==> config.mk <==
export PLATFORM = ihp-sg13g2
export DESIGN_NAME = lose_restart_ctrl
export DESIGN_NICKNAME = d
export VERILOG_FILES = /design/src/rtl/lose_restart_ctrl_pkg.sv /design/src/rtl/lose_restart_ctrl_down_timer.sv /design/src/rtl/lose_restart_ctrl.sv
export SDC_FILE = /design/constraint.sdc
export NUM_CORES = 1
export LEC_CHECK = 0
export BUFFER_PORTS_ARGS = -buffer_cell sg13g2_buf_2
export CORE_MARGIN = 20
export CORE_UTILIZATION = 55
export CTS_BUF_LIST = sg13g2_buf_2 sg13g2_buf_4 sg13g2_buf_8
export DETAILED_ROUTE_END_ITERATION = 10
export PLACE_DENSITY = 0.75
export SKIP_LAST_GASP = 1
export SYNTH_ARGS = -nofsm -noshare
export SYNTH_HDL_FRONTEND = slang
export SYNTH_SLANG_ARGS = --single-unit
==> constraint.sdc <==
create_clock -name clk -period 4.1 [get_ports clk]
set_input_delay 1.23 -clock clk [delete_from_list [all_inputs] [get_ports clk]]
set_output_delay 1.23 -clock clk [all_outputs]
set_load 0.01 [all_outputs]
==> src/rtl/lose_restart_ctrl_pkg.sv <==
// Shared game-state codes and lose_restart_ctrl sub-state encodings.
package lose_restart_ctrl_pkg;

  localparam int STATE_W = 3;

  localparam logic [STATE_W-1:0] GS_INITIAL   = 3'd0;
  localparam logic [STATE_W-1:0] GS_NEW_PIECE = 3'd1;
  localparam logic [STATE_W-1:0] GS_FALL      = 3'd2;
  localparam logic [STATE_W-1:0] GS_LOCK      = 3'd3;
  localparam logic [STATE_W-1:0] GS_CLEAR     = 3'd4;
  localparam logic [STATE_W-1:0] GS_LOSE      = 3'd5;

  typedef enum logic [2:0] {
    SUB_IDLE     = 3'd0,
    SUB_LOCKOUT  = 3'd1,
    SUB_WAIT_REL = 3'd2,
    SUB_ARMED    = 3'd3,
    SUB_HOLD     = 3'd4,
    SUB_REQ      = 3'd5
  } lr_state_e;

  // Counter width able to hold n-1, never narrower than one bit.
  function automatic int timer_w(input int n);
    return ($clog2(n) < 1) ? 1 : $clog2(n);
  endfunction

endpackage

==> src/rtl/lose_restart_ctrl_down_timer.sv <==
// Loadable countdown timer: clear beats load beats decrement; stops at zero, done = (count == 0).
// rst_n is active-high and synchronous; one-cycle registered update, no backpressure.
module down_timer #(
  parameter int W = 8
) (
  input  logic         clk,
  input  logic         rst_n,
  input  logic         clr,
  input  logic         load,
  input  logic [W-1:0] load_val,
  input  logic         en,
  output logic         done
);

  localparam logic [W-1:0] ONE = W'(1);

  logic [W-1:0] count;

  always_ff @(posedge clk) begin
    if (rst_n || clr) begin
      count <= '0;
    end else if (load) begin
      count <= load_val;
    end else if (en && (count != '0)) begin
      count <= count - ONE;
    end
  end

  assign done = (count == '0);

endmodule

==> src/rtl/lose_restart_ctrl.sv <==
// Game-over handler: lockout, clean press-and-hold restart, blink strobe, saturating loss count.
// Registered request output; no backpressure. Optional auto-restart under LOSE_AUTO_RESTART_EN.
module lose_restart_ctrl
  import lose_restart_ctrl_pkg::*;
#(
  parameter int NUM_KEYS     = 2,
  parameter int LOCK_CYCLES  = 50_000_000,
  parameter int HOLD_CYCLES  = 5_000_000,
  parameter int BLINK_CYCLES = 25_000_000,
  parameter int CNT_W        = 8
`ifdef LOSE_AUTO_RESTART_EN
  ,
  parameter int AUTO_CYCLES  = 500_000_000
`endif
) (
  input  logic                clk,
  input  logic                rst_n,
  input  logic [STATE_W-1:0]  game_current_state,
  input  logic [NUM_KEYS-1:0] key_in,
  input  logic [NUM_KEYS-1:0] key_mask,
  output logic [STATE_W-1:0]  game_next_state_lose,
  output logic                blink,
  output logic [CNT_W-1:0]    lose_count,
  output logic                busy
);

  localparam int LOCK_W  = timer_w(LOCK_CYCLES);
  localparam int HOLD_W  = timer_w(HOLD_CYCLES);
  localparam int BLINK_W = timer_w(BLINK_CYCLES);

  localparam logic [LOCK_W-1:0]  LOCK_LOAD  = LOCK_W'(LOCK_CYCLES - 1);
  // The ARMED press cycle already counts as the first held cycle.
  localparam logic [HOLD_W-1:0]  HOLD_LOAD  = HOLD_W'((HOLD_CYCLES >= 2) ? HOLD_CYCLES - 2 : 0);
  localparam logic [BLINK_W-1:0] BLINK_LOAD = BLINK_W'(BLINK_CYCLES - 1);
  localparam logic [CNT_W-1:0]   CNT_ONE    = CNT_W'(1);

  lr_state_e state_q, state_d;

  logic [NUM_KEYS-1:0] eff_key;
  logic                any_key;
  logic                in_lose;
  logic                timer_clr;
  logic                lock_load, lock_en, lock_done;
  logic                hold_load, hold_en, hold_clr, hold_done;
  logic                blink_load, blink_en, blink_done;
  logic [STATE_W-1:0]  next_state_q;

  assign eff_key = key_in & key_mask;
  assign any_key = |eff_key;
  assign in_lose = (game_current_state == GS_LOSE);

`ifdef LOSE_AUTO_RESTART_EN
  localparam int AUTO_W = timer_w(AUTO_CYCLES);
  localparam logic [AUTO_W-1:0] AUTO_LOAD = AUTO_W'(AUTO_CYCLES - 1);

  logic auto_load, auto_en, auto_done;
`endif

  always_ff @(posedge clk) begin
    if (rst_n) begin
      state_q <= SUB_IDLE;
    end else begin
      state_q <= state_d;
    end
  end

  always_comb begin
    state_d   = state_q;
    lock_load = 1'b0;
    lock_en   = 1'b0;
    hold_load = 1'b0;
    hold_en   = 1'b0;
`ifdef LOSE_AUTO_RESTART_EN
    auto_load = 1'b0;
    auto_en   = 1'b0;
`endif
    case (state_q)
      SUB_IDLE: begin
        if (in_lose) begin
          state_d   = SUB_LOCKOUT;
          lock_load = 1'b1;
        end
      end
      SUB_LOCKOUT: begin
        if (lock_done) begin
          state_d = SUB_WAIT_REL;
`ifdef LOSE_AUTO_RESTART_EN
          auto_load = 1'b1;
`endif
        end else begin
          lock_en = 1'b1;
        end
      end
      SUB_WAIT_REL: begin
        if (!any_key) state_d = SUB_ARMED;
      end
      SUB_ARMED: begin
        if (any_key) begin
          if (HOLD_CYCLES == 1) begin
            state_d = SUB_REQ;
          end else begin
            state_d   = SUB_HOLD;
            hold_load = 1'b1;
          end
        end
      end
      SUB_HOLD: begin
        // A release wins over a same-cycle expiry: the hold was not long enough.
        if (!any_key) begin
          state_d = SUB_ARMED;
        end else if (hold_done) begin
          state_d = SUB_REQ;
        end else begin
          hold_en = 1'b1;
        end
      end
      SUB_REQ: begin
        state_d = SUB_REQ;
      end
      default: begin
        state_d = SUB_IDLE;
      end
    endcase

`ifdef LOSE_AUTO_RESTART_EN
    if ((state_q == SUB_WAIT_REL || state_q == SUB_ARMED || state_q == SUB_HOLD)
        && state_d != SUB_REQ) begin
      if (auto_done) state_d = SUB_REQ;
      else           auto_en = 1'b1;
    end
`endif

    // Leaving lose (including the normal REQ exit) always returns to IDLE.
    if (state_q != SUB_IDLE && !in_lose) begin
      state_d = SUB_IDLE;
    end
  end

  assign timer_clr  = (state_d == SUB_IDLE);
  assign hold_clr   = timer_clr || (state_q == SUB_HOLD && state_d == SUB_ARMED);
  assign blink_en   = (state_q != SUB_IDLE) && !timer_clr;
  assign blink_load = (state_q == SUB_IDLE && state_d == SUB_LOCKOUT) || (blink_en && blink_done);

  down_timer #(.W(LOCK_W)) u_lock_timer (
    .clk      (clk),
    .rst_n    (rst_n),
    .clr      (timer_clr),
    .load     (lock_load),
    .load_val (LOCK_LOAD),
    .en       (lock_en),
    .done     (lock_done)
  );

  down_timer #(.W(HOLD_W)) u_hold_timer (
    .clk      (clk),
    .rst_n    (rst_n),
    .clr      (hold_clr),
    .load     (hold_load),
    .load_val (HOLD_LOAD),
    .en       (hold_en),
    .done     (hold_done)
  );

  down_timer #(.W(BLINK_W)) u_blink_timer (
    .clk      (clk),
    .rst_n    (rst_n),
    .clr      (timer_clr),
    .load     (blink_load),
    .load_val (BLINK_LOAD),
    .en       (blink_en),
    .done     (blink_done)
  );

`ifdef LOSE_AUTO_RESTART_EN
  down_timer #(.W(AUTO_W)) u_auto_timer (
    .clk      (clk),
    .rst_n    (rst_n),
    .clr      (timer_clr),
    .load     (auto_load),
    .load_val (AUTO_LOAD),
    .en       (auto_en),
    .done     (auto_done)
  );
`endif

  always_ff @(posedge clk) begin
    if (rst_n) begin
      blink <= 1'b0;
    end else if (timer_clr) begin
      blink <= 1'b0;
    end else if (state_q == SUB_IDLE) begin
      blink <= 1'b1;
    end else if (blink_done) begin
      blink <= ~blink;
    end
  end

  always_ff @(posedge clk) begin
    if (rst_n) begin
      lose_count <= '0;
    end else if (state_q == SUB_IDLE && in_lose && lose_count != '1) begin
      lose_count <= lose_count + CNT_ONE;
    end
  end

  always_ff @(posedge clk) begin
    if (rst_n) begin
      next_state_q <= GS_LOSE;
    end else begin
      next_state_q <= (state_d == SUB_REQ) ? GS_INITIAL : GS_LOSE;
    end
  end

  assign game_next_state_lose = next_state_q;
  assign busy                 = (state_q == SUB_LOCKOUT);

endmodule

== Yosys cells after proc, flatten, opt, wreduce, memory -nomap -nowiden ==
Index checks and enable logic that the tools add are counted.

* Memory bits (read-only): 0
* Register bits: 89
* Bits of input ports: 9
* RAM bits: 0
* Word-level logic and storage cells: 86
* Memories: 0
* Bits in latches: 0

* Muxes and demuxes: 26
* Add/sub/neg operators: 4
* Equality and inequality tests: 10
* Bitwise operators: 2
* Reductions and logical operators: 34
* $lt $le $gt $ge: 0
* Shifts and indexed selects: 0
* $mul: 0
* Divide/modulo/power cells: 0

{| class="wikitable"
|+ Operator list
! cell !! count
|-
| $mux 26 || 2
|-
| $mux 25 || 2
|-
| $mux 23 || 2
|-
| $logic_not 26->1 || 1
|-
| $reduce_bool 26->1 || 1
|-
| $sub 26x1->26 const B || 1
|-
| $logic_not 25->1 || 1
|-
| $reduce_bool 25->1 || 1
|-
| $sub 25x1->25 const B || 1
|-
| $mux 3 || 8
|-
| $logic_not 23->1 || 1
|-
| $reduce_bool 23->1 || 1
|-
| $sub 23x1->23 const B || 1
|-
| $pmux 3 s6 || 1
|-
| $eq 3x3->1 const B || 4
|-
| $mux 1 || 11
|-
| $logic_and 1x1->1 || 10
|-
| $reduce_or 2->1 || 5
|-
| $eq 3x2->1 const B || 3
|-
| $add 8x1->8 const B || 1
|-
| $ne 8x8->1 const B || 1
|-
| $reduce_bool 2->1 || 4
|-
| $eq 3x1->1 const B || 2
|-
| $logic_not 3->1 || 2
|-
| other kinds (5) || 9
|}

== Depth between registers and ports, before layout ==
Gate-level depths: netlist of run 1.

* Depth in word-level cells: 11
* Gate-level depth with buffers: 11

== Hierarchy ==
A second synthesis of run 1 with hierarchy kept.

* Cell total of the unflattened synthesis: 700
* Area total of the unflattened synthesis: 10407.2 µm²

{| class="wikitable"
|+ Modules (own cells, without submodules)
! module !! cells an instance !! area each (µm²) !! times used
|-
| down_timer at u_lock_timer || 227 || 3296.7 || 1
|-
| down_timer at u_blink_timer || 181 || 2801.4 || 1
|-
| down_timer at u_hold_timer || 189 || 2766.8 || 1
|-
| lose_restart_ctrl || 103 || 1542.2 || 1
|}

== Worst setup path after synthesis of run 1 ==
OpenSTA, ideal clock, no wires.

* Path type: input to register
* Start point: input port key_mask[0]
* End point: register u_hold_timer.count[18]
* Stages on the path: 9
* Required time: 3.972 ns
* Arrival time: 2.245 ns
* Setup time: 0.128 ns
* Slack: 1.726 ns
* Path through: a22oi_1 -> buf_1 -> nor3_1 -> nand4_1 -> buf_1 -> nor4_1 -> nor2b_1 -> xnor2_1 -> a21oi_1

* Cells in the longest elaborated chain, start to end: 9

{| class="wikitable"
|+ Ends and longest elaborated chain
! what !! RTL line !! RTL
|-
| from (decl) || lose_restart_ctrl.sv:20 || <nowiki>input logic [NUM_KEYS-1:0] key_mask,</nowiki>
|-
| $and 2x2->2 (*) || lose_restart_ctrl.sv:48 || <nowiki>assign eff_key = key_in & key_mask;</nowiki>
|-
| $reduce_or 2->1 (*) || lose_restart_ctrl.sv:49 || <nowiki>assign any_key = |eff_key;</nowiki>
|-
| $mux 3 (on tied branches) || lose_restart_ctrl.sv:109, lose_restart_ctrl.sv:95, lose_restart_ctrl.sv:98 ||
|-
| $pmux 3 s6 || lose_restart_ctrl.sv:77 || <nowiki>case (state_q)</nowiki>
|-
| $mux 3 || lose_restart_ctrl.sv:134 || <nowiki>if (state_q != SUB_IDLE && !in_lose) begin</nowiki>
|-
| $eq 3x2->1 || lose_restart_ctrl.sv:140 || <nowiki>assign hold_clr = timer_clr || (state_q == SUB_HOLD && state_d == SUB_ARMED);</nowiki>
|-
| $logic_and 1x1->1 || lose_restart_ctrl.sv:140 ||
|-
| $logic_or 1x1->1 || lose_restart_ctrl.sv:140 ||
|-
| $logic_or 1x1->1 || lose_restart_ctrl_down_timer.sv:20 || <nowiki>if (rst_n || clr) begin</nowiki>
|-
| to (signal assigned) || lose_restart_ctrl_down_timer.sv:23 || <nowiki>count <= load_val;</nowiki>
|-
| to (signal assigned) || lose_restart_ctrl_down_timer.sv:25 || <nowiki>count <= count - ONE;</nowiki>
|-
| to (decl) || lose_restart_ctrl_down_timer.sv:17 || <nowiki>logic [W-1:0] count;</nowiki>
|}

Every way passes the cells marked *; elsewhere a longest branch is shown, timed or not.
A chain may end at the register's enable or synchronous reset.

== Worst setup path after layout of run 1 ==
* Start point: input port key_mask[0]
* End point: register u_hold_timer.count[13]

* Cells in the longest elaborated chain, start to end: 10

{| class="wikitable"
|+ Ends and longest elaborated chain
! what !! RTL line
|-
| $and 2x2->2 (*) || lose_restart_ctrl.sv:48
|-
| $reduce_or 2->1 (*) || lose_restart_ctrl.sv:49
|-
| $mux 3 (on tied branches) || lose_restart_ctrl.sv:109, lose_restart_ctrl.sv:95, lose_restart_ctrl.sv:98
|-
| $pmux 3 s6 || lose_restart_ctrl.sv:77
|-
| $mux 3 || lose_restart_ctrl.sv:134
|-
| $eq 3x2->1 || lose_restart_ctrl.sv:140
|-
| $logic_and 1x1->1 || lose_restart_ctrl.sv:140
|-
| $logic_or 1x1->1 || lose_restart_ctrl.sv:140
|-
| $logic_or 1x1->1 || lose_restart_ctrl_down_timer.sv:20
|-
| $reduce_or 2->1 (no source line) || --
|}

Marked as above.

==> results of run 1 <==
-- flip-flops by register name (all words and copies together), names as in the netlist --
name and count:
state_q 3, game_next_state_lose 1, blink 1, u_hold_timer.count 23, lose_count 8, u_lock_timer.count 26
u_blink_timer.count 25
-- Yosys cell counts (7+ instances only) --
cell,count
and2_1,7
a21oi_1,64
xor2_1,16
xnor2_1,32
o21ai_1,25
nand2_1,23
nand4_1,7
nand3b_1,7
nor4_2,8
nor3_1,24
nor2b_1,17
nor2_1,32
buf_1,25
nand2b_1,18
nor2_2,8
dfrbpq_1,87
nor4_1,12
inv_1,7
nand3_1,18
-- cells by family (layout without fill, tap and decap cells) --
kind of cell | count (synthesis) | after routing | synth area share (%)
xor gates and xnor gates | 48 | 48 | 8.34
and+or+nand+nor | 210 | 210 | 25.1
buffers and inverters | 41 | 73 | 4.02
other | 2 | 88 | 0.174
AOI/OAI and AO/OA | 100 | 100 | 11.4
DFF | 87 | 87 | 51.0
-- worst max path at each step --
stage,startpoint,end,slack (ps),cells after the start
final,key_mask[0],u_hold_timer.count[13],1630,9
after detailed placement,key_mask[0],u_hold_timer.count[13],1260,9
after floorplan,key_mask[0],u_hold_timer.count[18],1730,9
after global routing,key_mask[0],u_hold_timer.count[13],1460,9
after CTS,key_mask[0],u_hold_timer.count[13],1610,9
after global placement,key_mask[0],u_hold_timer.count[20],1350,9
-- worst max-delay path: stages --
cell and delay [ps]:
buf_2 60, nand2_1 80, nand2_1 70, nand3_1 280
a21oi_1 210, or3_2 160, nand3_1 230, buf_1 260
a21oi_2 90
-- metal layers --
metal,up-vias,global-route usage (%),share of wire (%),routed length (µm)
Metal4,0,0,1.0,126
Metal5,-,0,0,0
Metal3,38,9.47,40,4910
Metal1,1902,-,-,-
Metal2,1555,17.8,59,7280
-- where the power goes --
part / internal [mW] / switching [mW]
clock: 0.301 / 0.215
sequential: 1.15 / 0.00341
combinational: 0.0250 / 0.0472
total: 1.48 / 0.265
-- final cells by class --
class	instances	area, µm²
multi-input combinational	358	3740
clock buffer	17	392
fill	710	4950
timing repair buffer	39	319
inverter	8	45.4
clock inverter	9	49.0
sequential	87	4260
tie	88	639
==> reports/results.tsv, run 1 <==
metric	value	unit
status	finished, violations left	
failing checks	max-fanout violations	
vias in the first global route	3513	
I/O Buffers	20	
CTS Hold Bufs	0	
die height	163	µm
Worst Hold Class	reg -> reg	
Syn. warnings	1	
first-pass GRT wire length	20200	µm
Hold Path Sink	u_blink_timer.count[24]	
Core Area	14400	µm²
vias per cell	5.77	
grt ovf	0	
dominant cells by area after synthesis	dfrbpq_1 (51%), a21oi_1 (7.0%), xnor2_1 (5.6%)	
Post-CTS Resized	0	
Chip Width	163	µm
Tot Pwr	1.75	mW
Post-Syn Area	8350	µm²
Setup CP Type	in -> reg	
TNS Setup	0	ps
Placed Cells	580	
Synth top area share	51.0	%
antenna-violating nets left	0	
fin util	65.6	%
hold slack	307	ps
CTS tree	built	
DPL Wire Length	9320	µm
area leader, netlist	dfrbpq_1	
Max Cap Viol	0	
Inserted Clock Buffers	17	
most frequent cells in the layout	dfrbpq_1 (87), tiehi (87), a21oi_1 (64)	
final wirelength	12300	µm
commonest register cell after synthesis	dfrbpq_1	
CTS sink count	87	
Setup crit start kind	primary input	
die area	26600	µm²
worst r2r dst	u_hold_timer.count[13]	
minimum clock period	2470	ps
hold depth	2	
Min-Delay Startpoint	u_blink_timer.count[24]	
RSZ-0062 raised after global routing	false	
Least-Margin Pin Slew	379	ps
max-fanout violation count	1	
DP Area	9010	µm²
clock insertion delay at the later pin of the skew report	340	ps
reg-to-reg slack, setup	2000	ps
synthesis-to-finish area growth	13.1	%
Post-CTS Setup Bufs	0	
Rows	31	
RR Startpoint	u_hold_timer.count[3]	
Ports	22	
Lkg Pwr	356	nW
final worst-path cycle share	60.4	%
DRC errors left	0	
CP Data Required Time	4310	ps
Worst Slack Setup Final	1630	ps
Post-Layout Cell Count	606	
Final Max Slew Viols	0	
initial antenna violation count	0	
# nets final	608	
reg2reg path depth	8	
FMAX	404	MHz
post-layout instance area	9450	µm²
Total GRT Usage	6.57	%
Synth cell types	38	
Yosys reg bits	87	
sequential fraction of the synthesis area	51.0	%
PD cells	185	nW/µm²
Worst Path Max Fanout	8	
VDD IR-drop max	0.00368	V
clk root buf	buf_4	
CP arrival	2690	ps
H-tree depth	4	
Longest Clk Path Bufs	2	
largest net degree at the start of global routing	17	
Tap Cells	0	
DR vias	3495	
GPL Wtd Cong	0.468	
initial DRC count	162	
critical path capture point type	register	
Hold Fails Final Rpt	0	
layout cell share with drive strength beyond 1	10.4	%
initial core utilization	58.0	%
Mapped Avg Cell Area	17.1	µm²
Gate Count Post-Synth	488	
ant diodes	0	
Slew HR	84.9	%
Reg clk slew, reported paths	30	ps
DRT Pass-1 Iters	4	
Setup WS pre-CTS	1260	ps
average wire per standard cell	20.3	µm
Fin Clk Skew	4.69	ps
Setup-failing EPs final	0	
(Power assumes the default switching activity.)
==> run 2, diff against run 1 <==
- clock period: 4.1 -> 2.3 ns (I/O delays scaled with it)
==> run 2 against run 1 <==
  * Via count increased by 1.1%
  * Largest power group unchanged
  * Clock power increased by 78%
  * Largest cell class unchanged
  * Register-to-register slack got worse by 1500 ps
  * The flow still finishes with violations (max-fanout violations)
  * Global-route usage unchanged
==> reports/results.tsv, run 2 (synthesized netlist as in run 1, its figures left out) <==
metric	value	unit	change
status	finished, violations left		
failing checks	max-fanout violations		
DRC errors left	0		unchanged
max-fanout violation count	1		unchanged
Core Area	14400	µm²	unchanged
DRT Pass-1 Iters	4		unchanged
H-tree depth	4		unchanged
reg2reg path depth	8		unchanged
reg-to-reg slack, setup	470	ps	-1530 ps
CTS sink count	87		unchanged
vias per cell	5.78		+0.23%
Hold Path Sink	u_blink_timer.count[10]		
final worst-path cycle share	79.6	%	
CP arrival	2040	ps	-650 ps
ant diodes	0		unchanged
Ports	22		unchanged
Tot Pwr	3.11	mW	+78%
Total GRT Usage	6.57	%	unchanged
clock insertion delay at the later pin of the skew report	330	ps	about the same
Slew HR	86.5	%	+1.6 points
initial core utilization	58.0	%	unchanged
Least-Margin Pin Slew	338	ps	-40.5 ps
Metal2 wire length	7330	µm	+0.69%
initial DRC count	144		-11%
biggest registers after layout	u_lock_timer.count (26), u_blink_timer.count (25), u_hold_timer.count (23)		
first-pass GRT wire length	20400	µm	+1.1%
RR Startpoint	u_hold_timer.count[3]		
minimum clock period	1830	ps	
layout cell share with drive strength beyond 1	10.3	%	-0.085 points
Rows	31		unchanged
Setup-failing EPs final	0		unchanged
Metal4 Wirelength	288	µm	+130%
VDD IR-drop max	0.00394	V	+7.1%
die area	26600	µm²	unchanged
worst r2r dst	u_hold_timer.count[13]		
antenna-violating nets left	0		unchanged
# nets final	613		+0.82%
Setup CP Type	reg -> reg		
Final Max Slew Viols	0		unchanged
most frequent cells in the layout	dfrbpq_1 (87), tiehi (87), a21oi_1 (64)		
grt ovf	0		unchanged
Worst Path Max Fanout	8		unchanged
PD cells	328	nW/µm²	+78%
Tap Cells	0		unchanged
GPL Wtd Cong	0.466		-0.36%
Post-CTS Setup Bufs	0		unchanged
Max Cap Viol	0		unchanged
vias in the first global route	3525		+0.34%
Hold Fails Final Rpt	0		unchanged
synthesis-to-finish area growth	13.5	%	
Lkg Pwr	351	nW	-1.4%
die height	163	µm	unchanged
wire length on Metal3	4780	µm	-2.5%
CP Data Required Time	2510	ps	-1800 ps
initial antenna violation count	0		unchanged
Post-CTS Resized	0		unchanged
TNS Setup	0	ps	unchanged
Fin Clk Skew	3.21	ps	-1.47 ps
CTS Hold Bufs	0		unchanged
I/O Buffers	20		unchanged
Reg clk slew, reported paths	40	ps	about the same
Worst Hold Class	reg -> reg		
FMAX	546	MHz	
DR vias	3532		+1.1%
Min-Delay Startpoint	u_blink_timer.count[10]		
Longest Clk Path Bufs	2		unchanged
average wire per standard cell	20.3	µm	-0.12%
RSZ-0062 raised after global routing	false		
Most flops, register	u_lock_timer.count		
Chip Width	163	µm	unchanged
Largest register FFs	26		unchanged
DPL Wire Length	9510	µm	+2.0%
final wirelength	12400	µm	+0.71%
Inserted Clock Buffers	17		unchanged
Setup crit start kind	register		
launch point of the critical path	u_hold_timer.count[3]		
largest net degree at the start of global routing	17		unchanged
critical path capture point type	register		
hold depth	2		unchanged
CTS tree	built		
clk root buf	buf_4		
==> run 2: cell count changes in the layout (fill, tap and decap cells not counted) <==
| cell | before | now |
|---|---|---|
| buf_1 | 19 | 24 |
==> run 2: worst max-delay path, stage by stage, from the launching register on <==
cell and delay, ps:
dfrbpq_1 210, or4_1 240, nor4_2 240, a221oi_1 180
nor4_2 240, or3_2 170, nand3_1 100, buf_1 220
a21oi_2 90
==> run 2: worst max path at each step <==
| stage | end | slack (ps) | cells after the start |
|---|---|---|---|
| after global placement | u_hold_timer.count[13] | 290 | 9 |
| final | u_hold_timer.count[13] | 470 | 8 |
| after detailed placement | u_hold_timer.count[13] | 200 | 9 |
| after floorplan | u_hold_timer.count[18] | 470 | 9 |
| after global routing | u_hold_timer.count[13] | 270 | 8 |
| after CTS | u_hold_timer.count[13] | 440 | 8 |
==> run 2: power breakdown <==
part	total [mW]	internal, mW	switching [mW]
clock network	0.918	0.536	0.381
registers	2.06	2.06	0.00593
logic	0.131	0.0451	0.0857
==> run 2: final cells by class <==
| cell class | count | area (µm²) |
|---|---|---|
| timing repair buffer | 44 | 356 |
| fill | 722 | 4920 |
| sequential | 87 | 4260 |
| clock buffer | 17 | 392 |
| tie | 88 | 639 |
| multi-input combinational | 358 | 3740 |
| inverter | 8 | 45.4 |
| clock inverter | 9 | 49.0 |
==> run 2: layer usage <==
| layer | up-vias | GRT usage, % | part of all wire (%) |
|---|---|---|---|
| Metal5 | - | 0 | 0 |
| Metal4 | 0 | 0.0861 | 2.3 |
| Metal3 | 62 | 9.25 | 39 |
| Metal2 | 1560 | 18.0 | 59 |
| Metal1 | 1910 | - | - |
==> run 2: stage by stage <==
stage                     cell area, µm²  hold WS (ps)  utilization, %  setup WS, ps  cells
final                               9480           320            65.9           470    611
after global routing                9480           350            65.9           273    611
after CTS                           9480           322            65.9           436    611
after detailed placement            9040           310            62.8           205    585
after global placement              9040           296            62.8           288    585
after floorplan                     8980           281               -           466    574
